==> src/rtl/cap_sense_scanner_if.sv <==
// Processor-facing side of the touch scanner: debounced touch map,
// sticky press events with ack/mask clearing, and per-pad count readback.
interface cap_sense_scanner_if #(
  parameter int NUM_SENSORS = 9,
  parameter int CNT_W       = 12
);
  logic [3:0]             sel;
  logic                   ack;
  logic [NUM_SENSORS-1:0] ack_mask;
  logic [NUM_SENSORS-1:0] touch_map;
  logic [NUM_SENSORS-1:0] press_event;
  logic                   event_valid;
  logic                   scan_done;
  logic [CNT_W-1:0]       count_out;

  modport master (
    output sel, ack, ack_mask,
    input  touch_map, press_event, event_valid, scan_done, count_out
  );

  modport slave (
    input  sel, ack, ack_mask,
    output touch_map, press_event, event_valid, scan_done, count_out
  );
endinterface

==> src/rtl/cap_sense_scanner.sv <==
// Capacitive pad scanner: charge all pads, time each discharge, threshold,
// debounce into a touch map and raise sticky press events.
module cap_sense_scanner #(
  parameter int NUM_SENSORS    = 9,
  parameter int CHARGE_CYCLES  = 64,
  parameter int TIMEOUT_CYCLES = 4095,
  parameter int CNT_W          = 12,
  parameter int THRESHOLD      = 200,
  parameter int DEBOUNCE       = 3
) (
  input  logic                   clock,
  input  logic                   reset,
  input  logic                   enable,
  input  logic [NUM_SENSORS-1:0] capacitive_sensors_in,
  output logic                   capacitive_sensors_out,
  cap_sense_scanner_if.slave     bus
);

  typedef enum logic [1:0] {IDLE, CHARGE, MEASURE, EVAL} state_t;

  localparam int CH_W = $clog2(CHARGE_CYCLES + 1);
  localparam int DB_W = $clog2(DEBOUNCE + 1);
  localparam logic [CH_W-1:0]  CHARGE_LAST  = CH_W'(CHARGE_CYCLES - 1);
  localparam logic [CNT_W-1:0] TIMEOUT_LAST = CNT_W'(TIMEOUT_CYCLES - 1);
  localparam logic [CNT_W-1:0] TIMEOUT_CNT  = CNT_W'(TIMEOUT_CYCLES);
  localparam logic [CNT_W-1:0] THRESH       = CNT_W'(THRESHOLD);
  localparam logic [DB_W-1:0]  DB_TARGET    = DB_W'(DEBOUNCE);

  state_t                 state_q, state_d;
  logic [CH_W-1:0]        charge_cnt_q, charge_cnt_d;
  logic [CNT_W-1:0]       m_q, m_d;
  logic [NUM_SENSORS-1:0] sync1_q, sync1_d, sync2_q, sync2_d;
  logic [NUM_SENSORS-1:0] fallen_q, fallen_d, new_fall;
  logic [NUM_SENSORS-1:0] touch_map_q, touch_map_d;
  logic [NUM_SENSORS-1:0] press_event_q, press_event_d;
  logic [CNT_W-1:0]       count_q [NUM_SENSORS];
  logic [CNT_W-1:0]       count_d [NUM_SENSORS];
  logic [CNT_W-1:0]       shown_q [NUM_SENSORS];
  logic [CNT_W-1:0]       shown_d [NUM_SENSORS];
  logic [DB_W-1:0]        agree_q [NUM_SENSORS];
  logic [DB_W-1:0]        agree_d [NUM_SENSORS];
  logic [DB_W-1:0]        agree_inc;
  logic                   out_q, out_d;
  logic                   scan_done_q, scan_done_d;
  logic [CNT_W-1:0]       count_out_q, count_out_d;

  always_comb begin
    state_d      = state_q;
    charge_cnt_d = charge_cnt_q;
    m_d          = m_q;
    fallen_d     = fallen_q;
    touch_map_d  = touch_map_q;
    count_d      = count_q;
    shown_d      = shown_q;
    agree_d      = agree_q;
    new_fall     = '0;
    agree_inc    = '0;
    sync1_d      = capacitive_sensors_in;
    sync2_d      = sync1_q;

    case (state_q)
      IDLE: begin
        if (enable) begin
          state_d      = CHARGE;
          charge_cnt_d = '0;
          m_d          = '0;
          fallen_d     = '0;
        end
      end
      CHARGE: begin
        if (charge_cnt_q == CHARGE_LAST) begin
          state_d = MEASURE;
        end else begin
          charge_cnt_d = charge_cnt_q + 1'b1;
        end
      end
      MEASURE: begin
        new_fall = ~fallen_q & ~sync2_q;
        for (int i = 0; i < NUM_SENSORS; i++) begin
          if (new_fall[i]) count_d[i] = m_q;
        end
        fallen_d = fallen_q | new_fall;
        if (&fallen_d) begin
          state_d = EVAL;
        end else if (m_q == TIMEOUT_LAST) begin
          state_d = EVAL;
          for (int i = 0; i < NUM_SENSORS; i++) begin
            if (!fallen_d[i]) count_d[i] = TIMEOUT_CNT;
          end
        end else begin
          m_d = m_q + 1'b1;
        end
      end
      EVAL: begin
        // A pad's counter only survives consecutive scans that disagree with touch_map.
        for (int i = 0; i < NUM_SENSORS; i++) begin
          shown_d[i] = count_q[i];
          if ((count_q[i] >= THRESH) != touch_map_q[i]) begin
            agree_inc = agree_q[i] + 1'b1;
            if (agree_inc == DB_TARGET) begin
              touch_map_d[i] = ~touch_map_q[i];
              agree_d[i]     = '0;
            end else begin
              agree_d[i] = agree_inc;
            end
          end else begin
            agree_d[i] = '0;
          end
        end
        state_d = IDLE;
      end
      default: state_d = IDLE;
    endcase

    press_event_d = (press_event_q & ~(bus.ack ? bus.ack_mask : '0))
                  | (touch_map_d & ~touch_map_q);
    out_d         = (state_d == CHARGE);
    scan_done_d   = (state_d == EVAL);

    count_out_d = '0;
    for (int i = 0; i < NUM_SENSORS; i++) begin
      if (int'(bus.sel) == i) count_out_d = shown_d[i];
    end
  end

  always_ff @(posedge clock) begin
    if (!reset) begin
      state_q       <= IDLE;
      charge_cnt_q  <= '0;
      m_q           <= '0;
      sync1_q       <= '1;
      sync2_q       <= '1;
      fallen_q      <= '0;
      touch_map_q   <= '0;
      press_event_q <= '0;
      count_q       <= '{default: '0};
      shown_q       <= '{default: '0};
      agree_q       <= '{default: '0};
      out_q         <= 1'b0;
      scan_done_q   <= 1'b0;
      count_out_q   <= '0;
    end else begin
      state_q       <= state_d;
      charge_cnt_q  <= charge_cnt_d;
      m_q           <= m_d;
      sync1_q       <= sync1_d;
      sync2_q       <= sync2_d;
      fallen_q      <= fallen_d;
      touch_map_q   <= touch_map_d;
      press_event_q <= press_event_d;
      count_q       <= count_d;
      shown_q       <= shown_d;
      agree_q       <= agree_d;
      out_q         <= out_d;
      scan_done_q   <= scan_done_d;
      count_out_q   <= count_out_d;
    end
  end

  assign capacitive_sensors_out = out_q;
  assign bus.touch_map          = touch_map_q;
  assign bus.press_event        = press_event_q;
  assign bus.event_valid        = |press_event_q;
  assign bus.scan_done          = scan_done_q;
  assign bus.count_out          = count_out_q;

endmodule
==> src/flat_wrapper.sv <==
// flat-port wrapper written by rule: the top's interface ports become plain ports
module cap_sense_scanner_flat 
#(
  parameter int NUM_SENSORS    = 9,
  parameter int CHARGE_CYCLES  = 64,
  parameter int TIMEOUT_CYCLES = 4095,
  parameter int CNT_W          = 12,
  parameter int THRESHOLD      = 200,
  parameter int DEBOUNCE       = 3
)
  (clock, reset, enable, capacitive_sensors_in, capacitive_sensors_out, bus_sel, bus_ack, bus_ack_mask, bus_touch_map, bus_press_event, bus_event_valid, bus_scan_done, bus_count_out);
  cap_sense_scanner_if #(.NUM_SENSORS(NUM_SENSORS), .CNT_W(CNT_W)) bus_i ();
  input  logic clock;
  input  logic reset;
  input  logic enable;
  input  logic [NUM_SENSORS-1:0] capacitive_sensors_in;
  output logic capacitive_sensors_out;
  input wire logic [$bits(bus_i.sel)-1:0] bus_sel;
  input wire logic [$bits(bus_i.ack)-1:0] bus_ack;
  input wire logic [$bits(bus_i.ack_mask)-1:0] bus_ack_mask;
  output wire logic [$bits(bus_i.touch_map)-1:0] bus_touch_map;
  output wire logic [$bits(bus_i.press_event)-1:0] bus_press_event;
  output wire logic [$bits(bus_i.event_valid)-1:0] bus_event_valid;
  output wire logic [$bits(bus_i.scan_done)-1:0] bus_scan_done;
  output wire logic [$bits(bus_i.count_out)-1:0] bus_count_out;
  assign bus_i.sel = bus_sel;
  assign bus_i.ack = bus_ack;
  assign bus_i.ack_mask = bus_ack_mask;
  assign bus_touch_map = bus_i.touch_map;
  assign bus_press_event = bus_i.press_event;
  assign bus_event_valid = bus_i.event_valid;
  assign bus_scan_done = bus_i.scan_done;
  assign bus_count_out = bus_i.count_out;
  cap_sense_scanner #(.NUM_SENSORS(NUM_SENSORS), .CHARGE_CYCLES(CHARGE_CYCLES), .TIMEOUT_CYCLES(TIMEOUT_CYCLES), .CNT_W(CNT_W), .THRESHOLD(THRESHOLD), .DEBOUNCE(DEBOUNCE)) u_core (.clock(clock), .reset(reset), .enable(enable), .capacitive_sensors_in(capacitive_sensors_in), .capacitive_sensors_out(capacitive_sensors_out), .bus(bus_i));
endmodule
==> config.mk <==
export PLATFORM = asap7
export DESIGN_NAME = cap_sense_scanner_flat
export DESIGN_NICKNAME = d
export VERILOG_FILES = /design/src/rtl/cap_sense_scanner_if.sv /design/src/rtl/cap_sense_scanner.sv /design/src/flat_wrapper.sv
export SDC_FILE = /design/constraint.sdc
export NUM_CORES = 1
export LEC_CHECK = 0
export BUFFER_PORTS_ARGS = -buffer_cell BUFx3_ASAP7_75t_R
export CAP_MARGIN = 15
export CORE_ASPECT_RATIO = 1.4
export CORE_MARGIN = 1
export CORE_UTILIZATION = 55
export CORNER = BC
export DETAILED_ROUTE_END_ITERATION = 8
export PLACE_DENSITY = 0.74
export SYNTH_ARGS = -nofsm -noshare
export SYNTH_HDL_FRONTEND = slang
export SYNTH_SLANG_ARGS = --single-unit
==> constraint.sdc <==
# times in ps, capacitances in fF
create_clock -name clock -period 680 [get_ports clock]
set_input_delay 68 -clock clock [delete_from_list [all_inputs] [get_ports clock]]
set_output_delay 68 -clock clock [all_outputs]
set_load 1 [all_outputs]
Yosys cells after proc, flatten, opt, wreduce, memory -nomap -nowiden:

Index checks and enable logic that the tools add are counted.

* $add $sub $neg: 11
* $lt $le $gt $ge: 9
* equality and inequality tests: 37
* multiplexer cells: 82
* bitwise logic cells: 18
* reductions and logical operators: 9

Operators by type and width (count)
* $mux 12: 30
* $mux 108: 3
* $ge 12x8->1 const B: 9
* $mux 2: 22
* $not 9->9: 4
* $and 9x9->9: 3
* $mux 9: 3
* $eq 2x2->1 const B: 12
* $pmux 12 s2: 1
* $eq 4x4->1 const B: 5
* $add 2x1->2 const B: 9
* $mux 1: 18
* $or 9x9->9: 2
* $pmux 9 s2: 1
* $mux 7: 2
* $pmux 7 s2: 1
* $add 12x1->12 const B: 1
* $eq 12x12->1 const B: 1
* $ne 1x1->1: 9
* $not 1->1: 9
* $reduce_and 9->1: 1
* $reduce_or 9->1: 1
* $eq 4x3->1 const B: 2
* $ne 2x2->1 const B: 4
* 11 further kinds: 13

* bits in registers: 314
* bits of input ports: 26
* output and inout bits: 33
* word-level logic and storage cells: 204

Logic depth before layout (Yosys ltp):

Gate-level depths: netlist of run 1.

* depth in word-level cells: 11
* depth in mapped cells: 9
* gate-level depth less buffers: 6

Worst setup path after synthesis of run 1:

No wires, ideal clock.

* path kind: register to register
* start point: reg u_core.m_q[4]
* end point: reg u_core.count_q[10] in the netlist's numbering
* library setup time: 15.1 ps
* arrival: 225.7 ps
* data required time: 664.9 ps
* path slack: 439.2 ps
* stages on the path, launching flop included: 8
* path through: DFFHQNx1 OR4x1 OR3x1 OR5x1 NOR2x2 AND3x2 BUFx6f OA21x2

* word-level cells in the longest chain between the ends: 3

Ends and longest elaborated chain
* from (decl): line cap_sense_scanner.sv:31 `logic [CNT_W-1:0] m_q, m_d;`
* from (signal assigned): line cap_sense_scanner.sv:145 `m_q <= m_d;`
* $eq 12x12->1: line cap_sense_scanner.sv:85 `end else if (m_q == TIMEOUT_LAST) begin`
* $mux 108: line cap_sense_scanner.sv:85
* $mux 108: line cap_sense_scanner.sv:83 `if (&fallen_d) begin`
* to (signal assigned): line cap_sense_scanner.sv:151 `count_q <= count_d;`
* to (decl): line cap_sense_scanner.sv:36 `logic [CNT_W-1:0] count_q [NUM_SENSORS];`

Every way passes these cells.
A chain may end at the register's enable or synchronous reset.

Worst setup path after layout of run 1:

* start point: reg u_core.state_q[0]
* end point: reg u_core.count_out_q[10], in the netlist u_core.bus.count_out[10]

* word-level cells in the longest chain between the ends: 11

Ends and longest elaborated chain
* from (decl): line cap_sense_scanner.sv:29 `state_t state_q, state_d;`
* from (signal assigned): line cap_sense_scanner.sv:143 `state_q <= state_d;`
* $eq 2x2->1 *: line cap_sense_scanner.sv:61 `case (state_q)`
* $mux 108 *: line cap_sense_scanner.sv:61
* $mux 12 (8 in a row): line cap_sense_scanner.sv:122 `if (int'(bus.sel) == i) count_out_d = shown_d[i];`
* $mux 12 *: line cap_sense_scanner.sv:122
* to (signal assigned): line cap_sense_scanner.sv:156 `count_out_q <= count_out_d;`
* to (decl): line cap_sense_scanner.sv:45 `logic [CNT_W-1:0] count_out_q, count_out_d;`

Every way passes the cells marked *; elsewhere a longest branch is shown, timed or not.

==> flow_summary.toml, run 1 <==
[clocking]
cts_max_path_buffers = 3
cts-root-buf = "BUFx8"
cts_max_level = 1
cts_hold_buffers = 0
tritoncts = "built"
worst_setup_hold_path_clk_slew_ps = 18
post_cts_repair_setup_buffers = 0
cts_resized = 0
insertion_delay_ps = 69
number_of_clock_sinks = 314
tritoncts.num_buffers = 17

[min_path]
worst_hold_path_type = "input pin to flip-flop"

[run_status]
status = "completed"

[worst_setup_path]
worstSetupStartpointType = "flip-flop"
worst_ep_required_time_ps = 732
worst-path-max-fanout = 66
crit_type = "flip-flop to flip-flop"
worst_ep_arrival_time_ps = 423
endpoint_kind = "flip-flop"
reg2reg_setup_slack_ps = 309

[layout]
multi_input_comb_area_um2 = 103
most-common-layout-cells = "DFFHQNx1, OA21x2, AND2x2"
layout.cells.non_filler = 1688
seq_area_um2 = 91.6
layout.filler_cells = 1950
area_growth_syn_to_layout_pct = 4.29
design.final.nets = 1535
antenna_cells = 0
commonest_non_fill_non_tap_cell_in_the_layout = "DFFHQNx1"
layout-drive-gt1-share_pct = 34.5
finalCoreUtilization_pct = 58.2

[placement]
placement.io_buffers = 58
place.gp.congestion = 0.583
numPlacedInstances = 1657
detailed_place_hpwl_um = 3070

[pwr]
ir_drop_mv = 4.05
p_clk_share_pct = 41.6
power_uw = 1260
powerDensity_nw_per_um2 = 5810
seqPwrFrac_pct = 55.6
net-switching-power_uw = 288
cellInternalPower_uw = 968
p_comb_share_pct = 2.8
power.leakage_uw = 0.148
swShare_pct = 22.9

[route]
route.final.wire_length_um = 4570
post_detailed_route_count_of_antenna_violating_nets = 0
drt_iter0_markers = 382
dr.pass1.iters = 4
via_count = 13600
number_of_remaining_drc_errors = 0
post_drt_wl_per_cell_um = 2.71
post_drt_via_cell_ratio = 8.08

[floorplan]
dieWidth_um = 18.4
die_h_um = 25.0
coreArea_um2 = 371
dieArea_um2 = 459
design.portCount = 59
effective_utilization_at_floorplan_pct = 55.8
core.rowCount = 84

[sta]
slew_violations = 0
final-hold-violation-count = 0
finalCritPeriodShare_pct = 54.6
worst_slew_margin_rel_pct = 23.7
min_period_ps = 371
skew_ps = 7.65
setup_viol = 0
worst_slew_pin_slew_ps = 244
maximum_clock_rate_ghz = 2.69
setup_repair_after_global_routing_missed_its_margin = "no"
fin_setup_tns_ps = 0

[global_routing]
grt_start_max_net_pins = 104
grt_first_pass_wirelength_um = 6840
first_global_vias = 12200
total_gr_overflow = 0
grt_use_total_pct = 11.7

[yosys]
synth-warning-count = 1
synth_seq_cells = 314
post_synthesis_cell_count = 1543
post_synth.cell_area_avg_um2 = 0.134
synthesized_area_um2 = 207
mappedNetlistNets = 1569
synth_seq_area_share_pct = 44.2
yosys.cell_types.count = 34

[job]
maxCapViolations = 0
==> critical path, stage by stage (launching register included) <==
cell and delay, ps:
DFFHQNx1 72, OR2x2 65, BUFx6f 50, AO21x1 34
OA22x2 21, AND3x1 15, AOI21x1 8
==> through the flow <==
step                      hold slack [ps]  area, um^2  setup slack [ps]
after detailed placement             30.6         209               342
after global placement               30.5         209               346
after floorplan                      30.4         207               439
final                                9.77         216               309
after CTS                            11.0         216               339
after global routing                 6.31         216               312
==> cell type report <==
type	instances	share of cell area (%)
Timing Repair Buffer	65	2.79
Inverter	79	1.62
Clock buffer	24	2.86
Tap cell	168	2.27
Multi-Input combinational cell	1032	47.6
Sequential cell	314	42.4
Clock inverter	6	0.432
==> cell families (layout without fill, tap and decap cells) <==
logic type | Yosys count | after routing | synth area share (%)
xor gates and xnor gates | 12 | 12 | 0.929
buffers and inverters | 197 | 174 | 6.14
AOI/OAI and AO/OA | 476 | 476 | 25.3
DFF | 314 | 314 | 44.2
and+or+nand+nor | 544 | 544 | 23.4
==> power by group through the flow <==
stage,sequential (uW),combinational (uW),clock (uW)
floorplan,723,28.3,0
global placement,724,33.4,0
global route,698,36.0,542
finish,699,34.7,522
detailed placement,724,33.7,0
CTS,700,33.7,523
==> path summary, 6_finish.rpt <==
| check | start | endpoint | cells after the start |
|---|---|---|---|
| max reg2reg | u_core.state_q[0] | u_core.bus.count_out[10] | 6 |
| min | capacitive_sensors_in[7] | u_core.sync1_q[7] | 2 |
| max | u_core.state_q[0] | u_core.bus.count_out[10] | 6 |
| min reg2reg | u_core.sync1_q[8] | u_core.sync2_q[8] | 1 |
==> synth_stat cells, drive strengths merged <==
cell type / instances / area [um^2]
AND2: 150 / 13.1
AND3: 102 / 9.05
AND4: 14 / 1.43
AO21: 101 / 8.84
AO22: 8 / 1.05
AO221: 4 / 0.583
AO222: 1 / 0.175
AO32: 9 / 1.05
AOI21: 81 / 9.45
AOI211: 2 / 0.350
AOI22: 6 / 0.875
AOI221: 2 / 0.408
BUF: 118 / 9.26
DFFHQN: 314 / 91.6
INV: 79 / 3.47
NAND2: 91 / 7.96
NOR2: 116 / 10.2
NOR3: 3 / 0.481
OA21: 177 / 18.1
OA211: 26 / 3.03
OA22: 18 / 2.62
OA222: 7 / 1.22
OAI21: 7 / 0.816
OAI22: 27 / 3.94
OR2: 25 / 2.19
OR3: 26 / 2.27
OR4: 15 / 1.53
OR5: 2 / 0.233
XNOR2: 10 / 1.60
XOR2: 2 / 0.321
==> registers in the layout (all words and copies together) (netlist names), 9 cells and up <==
name                    count
u_core.bus.count_out       12
u_core.m_q                 12
u_core.count_q            108
u_core.sync2_q              9
u_core.fallen_q             9
u_core.agree_q             18
u_core.shown_q            108
u_core.bus.press_event      9
u_core.sync1_q              9
u_core.bus.touch_map        9
==> per-layer routing <==
layer | GRT usage [%] | wire [um] | vias to the layer above
M7 | 0 | 0 | -
M6 | 0 | 0 | 0
M5 | 1.71 | 73 | 0
M4 | 2.09 | 347 | 67
M3 | 26.6 | 2480 | 656
M2 | 25.7 | 1660 | 7735
M1 | - | - | 5185
(Power assumes the default switching activity.)
==> inputs of run 2 (changes only) <==
Settings changed: ABC_AREA from default to 1.
Clock period 680 ps to 365 ps, I/O delays scaled along.
==> run 2 against run 1 <==
- cell area is 10% higher
- register-to-register slack worse by 230 ps
- non-clock buffer count is 37 higher
- maximum frequency is 28% higher
- combinational power grew to 2.6 times the previous value
- die area is 9.3% higher
- sequential cell count stayed put
- critical path type unchanged
- largest power group unchanged
==> flow_summary.toml, run 2 <==
[yosys]
yosys.cell_types.count = 34
mappedNetlistNets = 1799
ys_top_cells_by_count = "DFFHQNx1, AOI21x1, NOR2x1"
synth-warning-count = 1
synth_top_cells_by_area = "DFFHQNx1, AOI21x1, NOR2x1"
synthesized_area_um2 = 228
synth_seq_cells = 314
synth_largest_area_cell = "DFFHQNx1"
synth-async-reset-ratio_pct = 0
post_synth.cell_area_avg_um2 = 0.129
synth-main-ff-cell = "DFFHQNx1"
synth_seq_area_share_pct = 40.1
synth.most_common_cell = "DFFHQNx1"
post_synthesis_cell_count = 1773
synth_top_area_share_pct = 40.1

[sta]
setup_viol = 0
final-hold-violation-count = 0
fin_worst_hold_slack_ps = 2.41
worst_slew_pin_slew_ps = 182
min_period_ps = 290
skew_ps = 6.81
finalCritPeriodShare_pct = 79.6
maximum_clock_rate_ghz = 3.44
fin_setup_tns_ps = 0
slew_violations = 0
worst_slew_margin_rel_pct = 43.0
setup_repair_after_global_routing_missed_its_margin = "no"

[route]
number_of_remaining_drc_errors = 0
via_count = 14200
drt_iter0_markers = 277
post_detailed_route_count_of_antenna_violating_nets = 0
dr.pass1.iters = 4
post_drt_via_cell_ratio = 7.24
route.final.wire_length_um = 4390
m3WireLength_um = 2410
post_drt_wl_per_cell_um = 2.24
routedLengthm2_um = 1640
m4_wirelength_um = 273

[floorplan]
dieWidth_um = 19.2
die_h_um = 26.1
coreArea_um2 = 413
effective_utilization_at_floorplan_pct = 55.4
design.portCount = 59
dieArea_um2 = 502
core.rowCount = 89

[global_routing]
total_gr_overflow = 0
first_global_vias = 13300
grt_use_total_pct = 10.7
grt_start_max_net_pins = 79
grt_first_pass_wirelength_um = 6910

[layout]
commonest_non_fill_non_tap_cell_in_the_layout = "DFFHQNx1"
top_regs = "u_core.count_q: 108 flops, u_core.shown_q: 108 flops, u_core.agree_q: 18 flops"
layout-drive-gt1-share_pct = 21.8
most-common-layout-cells = "DFFHQNx1, AOI21x1, NOR2x1"
final_cell_area_um2 = 238
area_growth_syn_to_layout_pct = 4.24
layout.filler_cells = 2126
antenna_cells = 0
design.final.nets = 1796
layout.cells.non_filler = 1957
finalCoreUtilization_pct = 57.7

[clocking]
cts_max_level = 1
tritoncts = "built"
worst_setup_hold_path_clk_slew_ps = 16
tritoncts.num_buffers = 17
insertion_delay_ps = 66
number_of_clock_sinks = 314
cts_max_path_buffers = 3
cts-root-buf = "BUFx8"

[worst_setup_path]
endpoint_kind = "flip-flop"
worst_ep_arrival_time_ps = 341
crit_type = "flip-flop to flip-flop"
worstSetupStartpointType = "flip-flop"
worst-path-max-fanout = 78
worst_ep_required_time_ps = 415

[placement]
postPlaceCellArea_um2 = 229
numPlacedInstances = 1899
place.gp.congestion = 0.564
detailed_place_hpwl_um = 3040
placement.io_buffers = 58

[job]
maxCapViolations = 0

[pwr]
powerDensity_nw_per_um2 = 10000
ir_drop_mv = 5.32
power.leakage_uw = 0.153

[run_status]
status = "completed"

[min_path]
worst_hold_path_type = "input pin to flip-flop"
run 2: cell count changes after synthesis, moves of 14 or more:
cell / before / now
OA21x2: 177 / 27
AOI21x1: 81 / 212
NAND2x1: 91 / 182
NOR2x1: 115 / 199
INVx1: 78 / 151
OAI21x1: 7 / 75
AND3x1: 93 / 43
AO21x1: 101 / 140
OAI22x1: 27 / 0
OR3x1: 26 / 0
BUFx2: 109 / 85
OA211x2: 26 / 5
OA22x2: 18 / 0
XOR2x2: 2 / 16
run 2: critical path: stages (launching register included):
cell	delay (ps)
DFFHQNx1	73
NOR2x2	30
BUFx6f	31
AND2x2	42
AOI21x1	13
NAND2x1	8
AND4x1	20
AOI21x1	9
run 2: kinds of logic (layout without fill, tap and decap cells):
family / Yosys count / in the layout / synth area share (%)
compound gates: 482 / 482 / 22.9
xor+xnor: 16 / 16 / 1.12
buf+inv: 281 / 287 / 8.33
flops: 314 / 314 / 40.1
simple gates: 680 / 680 / 27.6
run 2: path summary, 6_finish.rpt:
| kind | endpoint | slack (ps) | startpoint | cells past startpoint |
|---|---|---|---|---|
| worst max-delay path | u_core.bus.count_out[7] | 75 | u_core.state_q[1] | 7 |
| worst min-delay path | u_core.bus.press_event[2] | 2 | bus_ack_mask[2] | 4 |
| worst max register to register | u_core.bus.count_out[7] | 75 | u_core.state_q[1] | 7 |
| worst min register to register | u_core.sync2_q[3] | 27 | u_core.sync1_q[3] | 1 |
run 2: repair_timing:
item | 4_1_cts | 5_1_grt
hold buffers | 29 | 1
resized for setup | 0 | 0
endpoints found under the hold margin | 27 | 1
setup buffers | 0 | 0
run 2: metrics by stage:
stage	worst slack [ps]	power, uW
after global placement	97.9	1430
after global routing	69.2	2430
final	74.6	2390
after floorplan	156	1420
after detailed placement	91.0	1430
after CTS	85.6	2400
run 2: metal layers:
metal / vias to the layer above / part of all wire, % / GRT usage (%)
M2: 7947 / 37 / 23.6
M4: 40 / 6.2 / 1.38
M7: - / 0 / 0
M3: 485 / 55 / 24.7
M5: 0 / 1.5 / 1.59
M1: 5696 / - / -
M6: 0 / 0 / 0
run 2: area by class of cell:
class                      instances  area (um^2)  share of cell area, %
multi-input combinational       1178          118                   49.5
sequential                       314         91.6                   38.5
timing repair buffer             102         8.98                   3.77
inverter                         157         7.17                   3.01
clock buffer                      24         6.82                   2.87
tap                              178         5.19                   2.18
clock inverter                     4        0.539                  0.227
run 2: report_power, final:
group          total (uW)  internal, uW  switching [uW]
registers            1300          1300            3.98
logic                90.0          27.3            62.6
clock network         997           535             461
==> inputs of run 3 (changes only) <==
Settings changed: PLACE_DENSITY 0.74 to 0.77.
Clock period 365 ps to 235 ps, I/O delays scaled along.
==> run 3 against run 2 <==
- combinational power is 71% higher
- via count increased by 0.85%
- power is 53% higher
- sequential share of layout area fell by 0.86 points
- die area stayed put
- cell area up 2.3%
- sequential power rose by 55%
- final cell count up 3.3%
- sequential cell count unchanged
- clock skew hardly changed
- worst hold slack better by 4.1 ps
- clock power rose by 49%
==> flow_summary.toml, run 3 (synthesis gave the netlist of run 2 again) <==
[run_status]
status = "completed"

[worst_setup_path]
critical-path-top-delay-family = "simple AND/OR/NAND/NOR gates"
cpMaxStageDelayCell = "DFFHQNx1"
worst_ep_required_time_ps = 288
max_stage_delay_ps = 49
critical_path.n_buffers_inverters = 2
reg2regPathDepth = 9
crit_type = "flip-flop to flip-flop"
endpoint_kind = "flip-flop"
worstSetupStartpointType = "flip-flop"
worst_ep_arrival_time_ps = 271
worst-path-stages = 9
cp_cell_sequence = "NOR2x1, INVx1, NOR2x1, NAND2x2, OAI21x1, AOI21x1, BUFx3, NAND2x1, AOI21x1"
worst-path-max-fanout = 11

[clocking]
insertion_delay_ps = 66
post_cts_repair_setup_buffers = 0
worst_setup_hold_path_clk_slew_ps = 16
cts_max_level = 1
cts-root-buf = "BUFx8"
tritoncts.num_buffers = 17
cts_max_path_buffers = 3
tritoncts = "built"
cts_resized = 0
number_of_clock_sinks = 314

[layout]
commonest_non_fill_non_tap_cell_in_the_layout = "DFFHQNx1"
area_growth_syn_to_layout_pct = 6.62
seq_area_um2 = 91.6
design.final.nets = 1860
top_regs = "u_core.count_q: 108 flops, u_core.shown_q: 108 flops, u_core.agree_q: 18 flops"
multi_input_comb_area_um2 = 118
antenna_cells = 0
layout-drive-gt1-share_pct = 24.5
most-common-layout-cells = "DFFHQNx1, AOI21x1, NOR2x1"
layout.filler_cells = 2071
final_cell_area_um2 = 244

[sta]
finalCritPeriodShare_pct = 92.8
final-hold-violation-count = 0
maximum_clock_rate_ghz = 4.59
worst_slew_margin_rel_pct = 41.4
fin_worst_hold_slack_ps = 6.51
worst_slew_pin_slew_ps = 188
setup_viol = 0
slew_violations = 0
setup_repair_after_global_routing_missed_its_margin = "no"
skew_ps = 6.79
min_period_ps = 218
postLayoutSetupSlackWorst_ps = 16.9
fin_setup_tns_ps = 0

[min_path]
worst_hold_path_type = "input pin to flip-flop"
whs_path_depth = 5

[global_routing]
grt_use_total_pct = 10.2
globalRoutem2Util_pct = 22.1
grt_use_m3_pct = 23.9
grt_first_pass_wirelength_um = 6680
total_gr_overflow = 0
first_global_vias = 13600
grt_start_max_net_pins = 80
grt_use_m4_pct = 1.27
grt_busiest_layer = "M3"

[floorplan]
effective_utilization_at_floorplan_pct = 55.4
design.portCount = 59
core.rowCount = 89
dieWidth_um = 19.2
dieArea_um2 = 502
coreArea_um2 = 413
die_h_um = 26.1

[route]
m3WireLength_um = 2300
m4_wirelength_um = 261
post_detailed_route_count_of_antenna_violating_nets = 0
drt_iter0_markers = 264
post_drt_via_cell_ratio = 7.07
via_count = 14300
route.final.wire_length_um = 4170
dr.pass1.iters = 4
routedLengthm2_um = 1550
number_of_remaining_drc_errors = 0
post_drt_wl_per_cell_um = 2.06

[placement]
place.gp.congestion = 0.568
detailed_place_hpwl_um = 2990
postPlaceCellArea_um2 = 232
placement.io_buffers = 58
preCtsSetupSlack_ps = 21.1

[pwr]
powerDensity_nw_per_um2 = 15000
ir_drop_mv = 6.20
power.leakage_uw = 0.159

[job]
maxCapViolations = 0
run 3: changes by cell type in the layout (fill, tap and decap cells not counted), sizes merged:
cell,previous run,this run
BUF,126,193
CKINVDC,1,0
INV,160,158
run 3: path summary, 6_finish.rpt:
path	from	end	slack (ps)
worst max-delay path	u_core.m_q[9]	u_core.m_q[1]	17
worst min-delay path	capacitive_sensors_in[0]	u_core.sync1_q[0]	7
worst max register to register	u_core.m_q[9]	u_core.m_q[1]	17
worst min register to register	u_core.sync1_q[4]	u_core.sync2_q[4]	26
run 3: repair_timing:
action,4_1_cts,5_1_grt
hold endpoints to repair,32,2
endpoints found under the setup margin,0,0
hold buffers,59,1
run 3: metal layers:
metal | vias up | share of wire [%]
M2 | 7938 | 37
M6 | 0 | 0
M5 | 0 | 1.4
M4 | 41 | 6.3
M1 | 5824 | -
M3 | 486 | 55
M7 | - | 0
run 3: stage by stage:
stage	util (%)	std cells	total power (uW)
after floorplan	-	1773	2210
after global placement	56.3	1933	2230
after detailed placement	56.3	1933	2230
after CTS	59.0	2020	3670
after global routing	59.0	2021	3730
final	59.0	2021	3660
run 3: layout make-up:
type | count | share of cell area, %
Clock inverter | 1 | 0.0479
Timing Repair Buffer | 166 | 6.15
Tap cell | 178 | 2.13
Sequential cell | 314 | 37.6
Multi-Input combinational cell | 1178 | 48.4
Clock buffer | 27 | 2.74
Inverter | 157 | 2.95
run 3: tightest hold or removal path, stage by stage:
cell	delay, ps
BUFx2	11
BUFx3	11
BUFx2	12
OR2x2	15
BUFx2	12
run 3: report_power, final:
group          switching [uW]  total (uW)  internal [uW]
Sequential               5.15        2020           2020
Clock                     695        1490            790
Combinational            99.8         154           53.9
